===== src/rtl/multi_cycle_cu.sv =====
// Multi-cycle control sequencer for a MIPS-subset core with a shared ALU and a
// unified memory port. Moore FSM with mem_ready handshakes and a retire counter.
module multi_cycle_cu #(
  parameter int unsigned CNT_W = 32
) (
  input  logic             clk,
  input  logic             reset,
  input  logic [5:0]       opcode,
  input  logic             mem_ready,
  output logic             pc_we,
  output logic             branch,
  output logic             iord,
  output logic             mem_rd,
  output logic             mem_we,
  output logic             ir_we,
  output logic             reg_we,
  output logic             wreg_dst_sel,
  output logic             wrbck_sel,
  output logic             alu_srca,
  output logic [1:0]       alu_srcb,
  output logic [1:0]       aluop,
  output logic [1:0]       pc_src,
  output logic             retire,
  output logic             illegal_op,
  output logic [CNT_W-1:0] retired_cnt,
  output logic [3:0]       state_debug
);

  localparam logic [5:0] OP_RTYPE = 6'b000000;
  localparam logic [5:0] OP_J     = 6'b000010;
  localparam logic [5:0] OP_BEQ   = 6'b000100;
  localparam logic [5:0] OP_ADDI  = 6'b001000;
  localparam logic [5:0] OP_LW    = 6'b100011;
  localparam logic [5:0] OP_SW    = 6'b101011;

  typedef enum logic [3:0] {
    S_FETCH   = 4'd0,
    S_DECODE  = 4'd1,
    S_MEMADR  = 4'd2,
    S_MEMRD   = 4'd3,
    S_MEMWB   = 4'd4,
    S_MEMWR   = 4'd5,
    S_EXECUTE = 4'd6,
    S_ALUWB   = 4'd7,
    S_BRANCH  = 4'd8,
    S_ADDIEX  = 4'd9,
    S_ADDIWB  = 4'd10,
    S_JUMP    = 4'd11
  } state_t;

  state_t state;
  state_t state_next;

  // State register; reset aborts any in-flight instruction
  always_ff @(posedge clk) begin
    if (reset) state <= S_FETCH;
    else       state <= state_next;
  end

  // Next-state logic
  always_comb begin
    state_next = S_FETCH;
    case (state)
      S_FETCH:  state_next = mem_ready ? S_DECODE : S_FETCH;
      S_DECODE: begin
        case (opcode)
          OP_LW, OP_SW: state_next = S_MEMADR;
          OP_RTYPE:     state_next = S_EXECUTE;
          OP_BEQ:       state_next = S_BRANCH;
          OP_ADDI:      state_next = S_ADDIEX;
          OP_J:         state_next = S_JUMP;
          default:      state_next = S_FETCH;
        endcase
      end
      S_MEMADR:  state_next = (opcode == OP_SW) ? S_MEMWR : S_MEMRD;
      S_MEMRD:   state_next = mem_ready ? S_MEMWB : S_MEMRD;
      S_MEMWR:   state_next = mem_ready ? S_FETCH : S_MEMWR;
      S_EXECUTE: state_next = S_ALUWB;
      S_ADDIEX:  state_next = S_ADDIWB;
      default:   state_next = S_FETCH;
    endcase
  end

  // Moore outputs (FETCH/MEMWR handshakes qualified by mem_ready)
  always_comb begin
    pc_we        = 1'b0;
    branch       = 1'b0;
    iord         = 1'b0;
    mem_rd       = 1'b0;
    mem_we       = 1'b0;
    ir_we        = 1'b0;
    reg_we       = 1'b0;
    wreg_dst_sel = 1'b0;
    wrbck_sel    = 1'b0;
    alu_srca     = 1'b0;
    alu_srcb     = 2'b00;
    aluop        = 2'b00;
    pc_src       = 2'b00;
    retire       = 1'b0;
    illegal_op   = 1'b0;
    case (state)
      S_FETCH: begin
        mem_rd   = 1'b1;
        alu_srcb = 2'b01;
        ir_we    = mem_ready;
        pc_we    = mem_ready;
      end
      S_DECODE: begin
        alu_srcb = 2'b11;
        case (opcode)
          OP_LW, OP_SW, OP_RTYPE, OP_BEQ, OP_ADDI, OP_J: illegal_op = 1'b0;
          default:                                       illegal_op = 1'b1;
        endcase
      end
      S_MEMADR: begin
        alu_srca = 1'b1;
        alu_srcb = 2'b10;
      end
      S_MEMRD: begin
        mem_rd = 1'b1;
        iord   = 1'b1;
      end
      S_MEMWB: begin
        reg_we    = 1'b1;
        wrbck_sel = 1'b1;
        retire    = 1'b1;
      end
      S_MEMWR: begin
        iord   = 1'b1;
        mem_we = 1'b1;
        retire = mem_ready;
      end
      S_EXECUTE: begin
        alu_srca = 1'b1;
        aluop    = 2'b10;
      end
      S_ALUWB: begin
        reg_we       = 1'b1;
        wreg_dst_sel = 1'b1;
        retire       = 1'b1;
      end
      S_BRANCH: begin
        alu_srca = 1'b1;
        aluop    = 2'b01;
        pc_src   = 2'b01;
        branch   = 1'b1;
        retire   = 1'b1;
      end
      S_ADDIEX: begin
        alu_srca = 1'b1;
        alu_srcb = 2'b10;
      end
      S_ADDIWB: begin
        reg_we = 1'b1;
        retire = 1'b1;
      end
      S_JUMP: begin
        pc_src = 2'b10;
        pc_we  = 1'b1;
        retire = 1'b1;
      end
      default: ;
    endcase
  end

  // Retired-instruction counter, free-running wrap
  always_ff @(posedge clk) begin
    if (reset)       retired_cnt <= '0;
    else if (retire) retired_cnt <= retired_cnt + CNT_W'(1);
  end

  assign state_debug = state;

endmodule


===== config.mk =====
export PLATFORM = ihp-sg13g2
export DESIGN_NAME = multi_cycle_cu
export DESIGN_NICKNAME = d
export VERILOG_FILES = /design/src/rtl/multi_cycle_cu.sv
export SDC_FILE = /design/constraint.sdc
export NUM_CORES = 1
export LEC_CHECK = 0
export BUFFER_PORTS_ARGS = -buffer_cell sg13g2_buf_2
export CAP_MARGIN = 0
export CELL_PAD_IN_SITES_DETAIL_PLACEMENT = 1
export CELL_PAD_IN_SITES_GLOBAL_PLACEMENT = 2
export CORE_AREA = 18 18 134 137
export DETAILED_ROUTE_END_ITERATION = 12
export DIE_AREA = 0 0 152 155
export PLACE_DENSITY_LB_ADDON = 0.3
export SKIP_CTS_REPAIR_TIMING = 1
export SLEW_MARGIN = 15
export SYNTH_ARGS = -nofsm -noshare
export SYNTH_HDL_FRONTEND = slang
export SYNTH_SLANG_ARGS = --single-unit

===== constraint.sdc =====
create_clock -name clk -period 1.3 [get_ports clk]
set_clock_uncertainty 0.15 [all_clocks]
set_input_delay 0.13 -clock clk [delete_from_list [all_inputs] [get_ports clk]]
set_output_delay 0.13 -clock clk [all_outputs]
set_load 0.02 [all_outputs]

---- Yosys cells after proc, flatten, opt, wreduce, memory -nomap -nowiden ----
Cells that the tools add are included.
cells by class
  add/subtract/negate cells ............... 1
  multipliers ............................. 0
  divide/modulo/power cells ............... 0
  order comparisons ....................... 0
  eq/ne operators ......................... 16
  shift operators ......................... 0
  multiplexer cells ....................... 22
  bitwise logic cells ..................... 0
  reduce and logical (&&, ||, !) cells .... 10
operators with widths
  operator                 count
  $add A32 B1 Y32 const B  1
  $pmux W4 S7              1
  $pmux W4 S5              1
  $eq A4 B3 Y1 const B     4
  $eq A4 B4 Y1 const B     4
  $eq A6 B6 Y1 const B     2
  $mux W1                  12
  $mux W3                  3
  $eq A4 B2 Y1 const B     2
  $pmux W2 S2              2
  $reduce_or A2 Y1         4
  $eq A6 B2 Y1 const B     1
  $eq A6 B3 Y1 const B     1
  $eq A6 B4 Y1 const B     1
  $logic_not A6 Y1         1
  $pmux W2 S3              1
  $reduce_or A6 Y1         1
  $reduce_or A5 Y1         1
  $eq A4 B1 Y1 const B     1
  $logic_not A4 Y1         1
  $pmux W1 S2              2
  $reduce_or A4 Y1         1
  $reduce_or A3 Y1         1
storage, ports and cells
  register bits ........................... 36
  bits in latches ......................... 0
  memory bits (writable) .................. 0
  memory bits (read-only) ................. 0
  input port bits ......................... 9
  output and inout bits ................... 54
  logic and storage cells ................. 51
  memories kept ........................... 0

---- Logic depth before layout (Yosys ltp) ----
Gate-level depths: netlist of run 1.
  depth in word-level cells ............... 4
  mapped depth ............................ 8
  mapped depth without buffers ............ 5

---- Worst setup path after synthesis of run 1 ----
No wires, ideal clock.
  path kind ............................... flip-flop to flip-flop
  start ................................... register retired_cnt[4]
  end ..................................... register retired_cnt[30]
  setup time .............................. 0.122 ns
  data arrival time ....................... 1.221 ns
  data required time ...................... 1.028 ns
  path slack .............................. -0.193 ns
  cell stages (with the launch flop) ...... 7
  path buffers ............................ 1
  clock period less this slack ............ 1.493 ns
  path through ............................ dfrbpq_1 and4_2 nand4_1 or3_1 buf_4 nor3_1 mux2_1
between the ends
  cells in the longest elaborated chain, start to end .. 1
ends and longest elaborated chain
  what                    line  source
  from (decl)             25    output logic [CNT_W-1:0] retired_cnt,
  from (signal assigned)  169   else if (retire) retired_cnt <= retired_cnt + CNT_W'(1);
  $add A32 B1 Y32         169
Every way passes these cells.
A chain may end at the register's enable or synchronous reset.

---- Worst setup path in the final report of run 1 ----
  start ................................... register retired_cnt[9]
  end ..................................... register retired_cnt[28]
The elaborated chain is that of the path after synthesis.

==> results_dict.tcl, run 1 <==
set metrics [dict create \
    status "complete, but fails checks" \
    violations "negative setup slack" \
    num_vias 2339 \
    drive_gt1_frac 0.377 \
    cp_max_fo 5 \
    cts_tree "done" \
    grt_max_degree 9 \
    power_density_nw_per_um2 355 \
    io_pins 63 \
    synth_area_per_cell_sq_um 15.1 \
    drt_iter0_drc 94 \
    synthSimpleGateAreaFrac 0.320 \
    antenna_cells 0 \
    synth_comb_area_leader "simple AND/OR/NAND/NOR gates" \
    synthFlopType "dfrbpq_1" \
    viasPerCell 5.13 \
    p_leak_nw 443 \
    nFillCells 978 \
    crit_path_end_kind "register" \
    antenna_found_initial 0 \
    cap_violations 0 \
    cts_max_level 3 \
    dp_cells 415 \
    synth_area_leaders "dfrbpq_1 (43%), xnor2_1 (9.2%), nor2_1 (7.8%), nor4_1 (5.9%), o21ai_1 (3.6%)" \
    drc 0 \
    route.detailed.wl_per_inst_microns 22.2 \
    hold_start "opcode[0]" \
    synth_cell_types 29 \
    first_global_vias 2482 \
    synth_common_cells "nor2_1 (44), dfrbpq_1 (36), xnor2_1 (26), nor4_1 (22), o21ai_1 (16)" \
    finalSetupViolations 14 \
    ys_seq_area_frac 0.431 \
    clock_sinks 36 \
    grt_pass1_wl_mm 15.4 \
    cp-start-kind "register" \
    yosysMostFrequentCell "nor2_1" \
    row_count 31 \
    layout.nets 460 \
    synth-warning-count 1 \
    grt-ovfl-total 0 \
    first_pass_iters 6 \
    finalHoldViolations 0 \
    grtUsageTotal 0.0575 \
    finalCritPeriodShare 1.03 \
    die-area_sq_um 23600 \
    cts_buffers 9 \
    synth_area_sq_um 4090 \
    wl_mm 10.1 \
    num_tap_cells 0 \
    setup_ws_ns -0.0423 \
    die_x_microns 152 \
    area_growth_pct 53.8 \
    worstPathRequired_ns 1.25 \
    synth_top_area_frac 0.431 \
    stdcell_count 456 \
    relSlewSlack 0.932 \
    multi_input_area_sq_um 2360 \
    gp_congestion 0.512 \
    max-clock-path-buffers 2 \
    r2r-start "retired_cnt[9]$_SDFFE_PP0P_" \
    ys_ff_latch 36 \
    fin_crit_ns 1.34 \
    root_buffer "buf_4" \
    yosysTopAreaCell "dfrbpq_1" \
    hpwl_mm 7.79 \
    portBuffers 62 \
    final_core_util 0.464 \
    die_y_microns 155 \
    core-area_sq_um 13600 \
    crit_arrival_ns 1.30 \
    vdd_drop_max_mv 5.60 \
    maxSlewViolCount 0 \
    finalPower_mw 2.23 \
    fmax_ghz 0.745 \
    synth_xor_area_frac 0.0994 \
    clk_pin_slew_ns 0.04 \
    fanout_violations 0 \
    muxShareOfSynthArea 0.0133 \
    ant_nets 0 \
    insertion_delay_ns 0.23 \
    start_util 0.302 \
    regArea_sq_um 1800 \
    synth_compound_area_frac 0.0675 \
    worstHoldPathType "in -> reg" \
    path_class "reg -> reg" \
    syn_inst 271 \
    critPathLaunch "retired_cnt[9]$_SDFFE_PP0P_" \
    rsz0062_at_grt "yes" \
    worst_slew_pin_slew_ns 0.170 \
]
kinds of logic (layout without fill, tap and decap cells):
kind of cell | Yosys count | in the layout
compound gates | 29 | 29
xor+xnor | 28 | 28
buf+inv | 32 | 182
flops | 36 | 36
mux | 3 | 3
other cells | 1 | 36
simple gates | 142 | 142
cells in the final DEF, fill, tap and decap left out, drive strengths merged:
cell type / n
a21oi: 10
a221oi: 2
a22oi: 1
and2: 3
and3: 4
and4: 5
buf: 164
dfrbpq: 36
dlygate4sd3: 1
inv: 17
mux2: 3
nand2: 14
nand2b: 5
nand3: 10
nand4: 7
nor2: 44
nor2b: 5
nor3: 12
nor4: 22
o21ai: 16
or2: 5
or3: 5
or4: 1
tiehi: 36
xnor2: 26
xor2: 2
routing by layer:
metal | global-route usage | vias to the layer above | wire [microns] | part of all wire
Metal4 | 0 | 0 | 117 | 0.012
Metal2 | 0.146 | 1029 | 5720 | 0.56
Metal3 | 0.0914 | 19 | 4290 | 0.42
Metal1 | - | 1291 | - | -
Metal5 | 0 | - | 0 | 0
stage by stage:
step                setup WS [ns]  hold WS, ns  instance area, sq um  TNS (ns)
floorplan                  -0.147        0.134                  4550    -0.763
global placement          -0.0821        0.172                  5440    -0.487
detailed placement        -0.0909        0.174                  5440     -1.04
CTS                        -0.240      -0.0120                  5620     -4.09
global route               -0.111       0.0236                  6290     -2.13
finish                    -0.0423       0.0164                  6290    -0.390
area by class of cell:
cell class                 instances  area share
tie                               36      0.0415
clock inverter                     4     0.00346
multi-input combinational        202       0.375
timing repair buffer             153       0.258
inverter                          13      0.0115
clock buffer                      12      0.0242
sequential                        36       0.286
sequential cells by signal, indices dropped and copies added, names as in the netlist:
signal and count:
retired_cnt 32, state_debug 4
path summary, 6_finish.rpt:
check | endpoint | slack, ns | depth (start not counted)
worst max-delay path | retired_cnt[28]$_SDFFE_PP0P_ | -0.04 | 6
worst min-delay path | state_debug[0]$_SDFF_PP0_ | 0.02 | 4
worst max register to register | retired_cnt[28]$_SDFFE_PP0P_ | -0.04 | 6
worst min register to register | retired_cnt[25]$_SDFFE_PP0P_ | 0.18 | 2
critical path: stages, from the launching register on:
cell	delay, ns
dfrbpq_2	0.19
and4_2	0.21
nand4_1	0.12
or3_2	0.25
buf_2	0.11
or3_1	0.14
a21oi_2	0.06
power by group:
group / internal, mW / switching, mW
clock network: 0.289 / 0.285
registers: 1.50 / 0.00173
logic: 0.0675 / 0.0871
total: 1.86 / 0.374
Note: power is estimated with default switching activity, not from simulation.
==> run 2: changes to the inputs <==
- CORE_AREA: 18 18 134 137 -> 18 18 125 128
- DIE_AREA: 0 0 152 155 -> 0 0 143 146
- clock period: 1.3 -> 1.6 ns (I/O delays scaled with it)
==> results_dict.tcl, run 2 (synthesis results as in run 1) <==
set metrics [dict create \
    route.detailed.wl_per_inst_microns 23.1 \
    switching_share 0.161 \
    p_clk_frac 0.247 \
    worstPathRequired_ns 1.55 \
    p_sw_mw 0.281 \
    root_buffer "buf_4" \
    reg2reg_setup_slack_ns 0.10 \
    hold_start "opcode[4]" \
    dp_cells 375 \
    critical_path.cell_chain "and4_2 > nand4_1 > or3_1 > buf_1 > or3_1 > a21oi_1" \
    path_common_cell "or3_1" \
    viasPerCell 5.37 \
    max_stage_delay_ns 0.24 \
    start_util 0.362 \
    maxSlewViolCount 0 \
    insertion_delay_ns 0.23 \
    area_growth_pct 25.1 \
    fanout_violations 0 \
    cp-start-kind "register" \
    worstHoldPathType "in -> reg" \
    grt-ovfl-total 0 \
    crit_path_end_kind "register" \
    r2r-start "retired_cnt[3]$_SDFFE_PP0P_" \
    clock_sinks 36 \
    layout.nets 397 \
    antenna_found_initial 0 \
    drt_iter0_drc 166 \
    largest_reg_flops 32 \
    first_global_vias 2297 \
    path_class "reg -> reg" \
    ant_nets 0 \
    drive_gt1_frac 0.218 \
    row_count 28 \
    stdcell_count 390 \
    portBuffers 62 \
    cp_max_fo 6 \
    die_x_microns 143 \
    fmax_ghz 0.667 \
    finalSetupViolations 0 \
    die-area_sq_um 20900 \
    num_vias 2095 \
    drc 0 \
    cap_violations 0 \
    cpMaxStageDelayCell "dfrbpq_1" \
    finalCritPeriodShare 0.937 \
    status "finished, final reports clean" \
    crit_arrival_ns 1.45 \
    fin_crit_ns 1.50 \
    seq_power_share 0.700 \
    vdd_drop_max_mv 2.33 \
    first_pass_iters 4 \
    layout_common_cells "buf_2 (65), nor2_1 (44), tiehi (36)" \
    gp_congestion 0.486 \
    cts_tree "done" \
    max-clock-path-buffers 2 \
    final_common_cell "buf_2" \
    cts_buffers 9 \
    internal_power_mw 1.46 \
    die_y_microns 146 \
    cts_max_level 3 \
    io_pins 63 \
    num_tap_cells 0 \
    clk_pin_slew_ns 0.04 \
    hold_slack_ns 0.0508 \
    wl_mm 9.03 \
    p_leak_nw 359 \
    core-area_sq_um 11300 \
    critPathLaunch "retired_cnt[3]$_SDFFE_PP0P_" \
    grt_max_degree 9 \
    grtUsageTotal 0.0616 \
    hpwl_mm 7.24 \
    relSlewSlack 0.899 \
    worst_slew_pin_slew_ns 0.254 \
    grt_pass1_wl_mm 14.5 \
    power_density_nw_per_um2 341 \
    finalHoldViolations 0 \
    antenna_cells 0 \
    pwr-share-comb 0.053 \
    top_register "retired_cnt" \
]
-- run 2: cell count changes in the layout (fill, tap and decap cells not counted), sizes merged --
cell / change
buf: -66
-- run 2: worst paths after layout --
| path | to | cells past startpoint |
|---|---|---|
| setup / recovery | retired_cnt[26]$_SDFFE_PP0P_ | 6 |
| hold / removal | state_debug[3]$_SDFF_PP0_ | 4 |
| setup reg to reg | retired_cnt[26]$_SDFFE_PP0P_ | 6 |
| hold reg to reg | retired_cnt[25]$_SDFFE_PP0P_ | 2 |
-- run 2: area by class of cell --
type                            count  area, sq um
Tie cell                           36          261
Clock inverter                      4         21.8
Sequential cell                    36         1770
Timing Repair Buffer               90          780
Inverter                           13         70.8
Multi-Input combinational cell    202         2080
Clock buffer                        9          131
Fill cell                         860         6170
-- run 2: critical path: cells and delay by family (launching register included) --
family	cells	cell delay (ns)
AOI/OAI and AO/OA	1	0.07
buffers and inverters	1	0.15
DFF	1	0.24
and+or+nand+nor	4	0.77
-- run 2: metrics by stage --
step / area, sq um / total power, mW / setup TNS [ns] / util / setup WS [ns]
2_1_floorplan: 4340 / 1.29 / 0 / - / 0.107
3_3_place_gp: 4900 / 1.32 / 0 / 0.434 / 0.133
3_5_place_dp: 4900 / 1.32 / 0 / 0.434 / 0.0704
4_1_cts: 5050 / 1.76 / 0 / 0.448 / 0.00680
5_1_grt: 5110 / 1.82 / -0.0209 / 0.453 / -0.0209
6_report: 5110 / 1.74 / 0 / 0.453 / 0.101
-- run 2: power by group through the flow --
stage	Clock, mW	Combinational [mW]	Sequential, mW
after detailed placement	0	0.0900	1.23
after floorplan	0	0.0566	1.23
after CTS	0.452	0.0902	1.22
final	0.431	0.0916	1.22
after global routing	0.497	0.104	1.22
after global placement	0	0.0883	1.23
-- run 2: metal layers --
layer	track usage	routed length (microns)
Metal5	0	0
Metal4	0	15
Metal2	0.151	5020
Metal3	0.100	3990
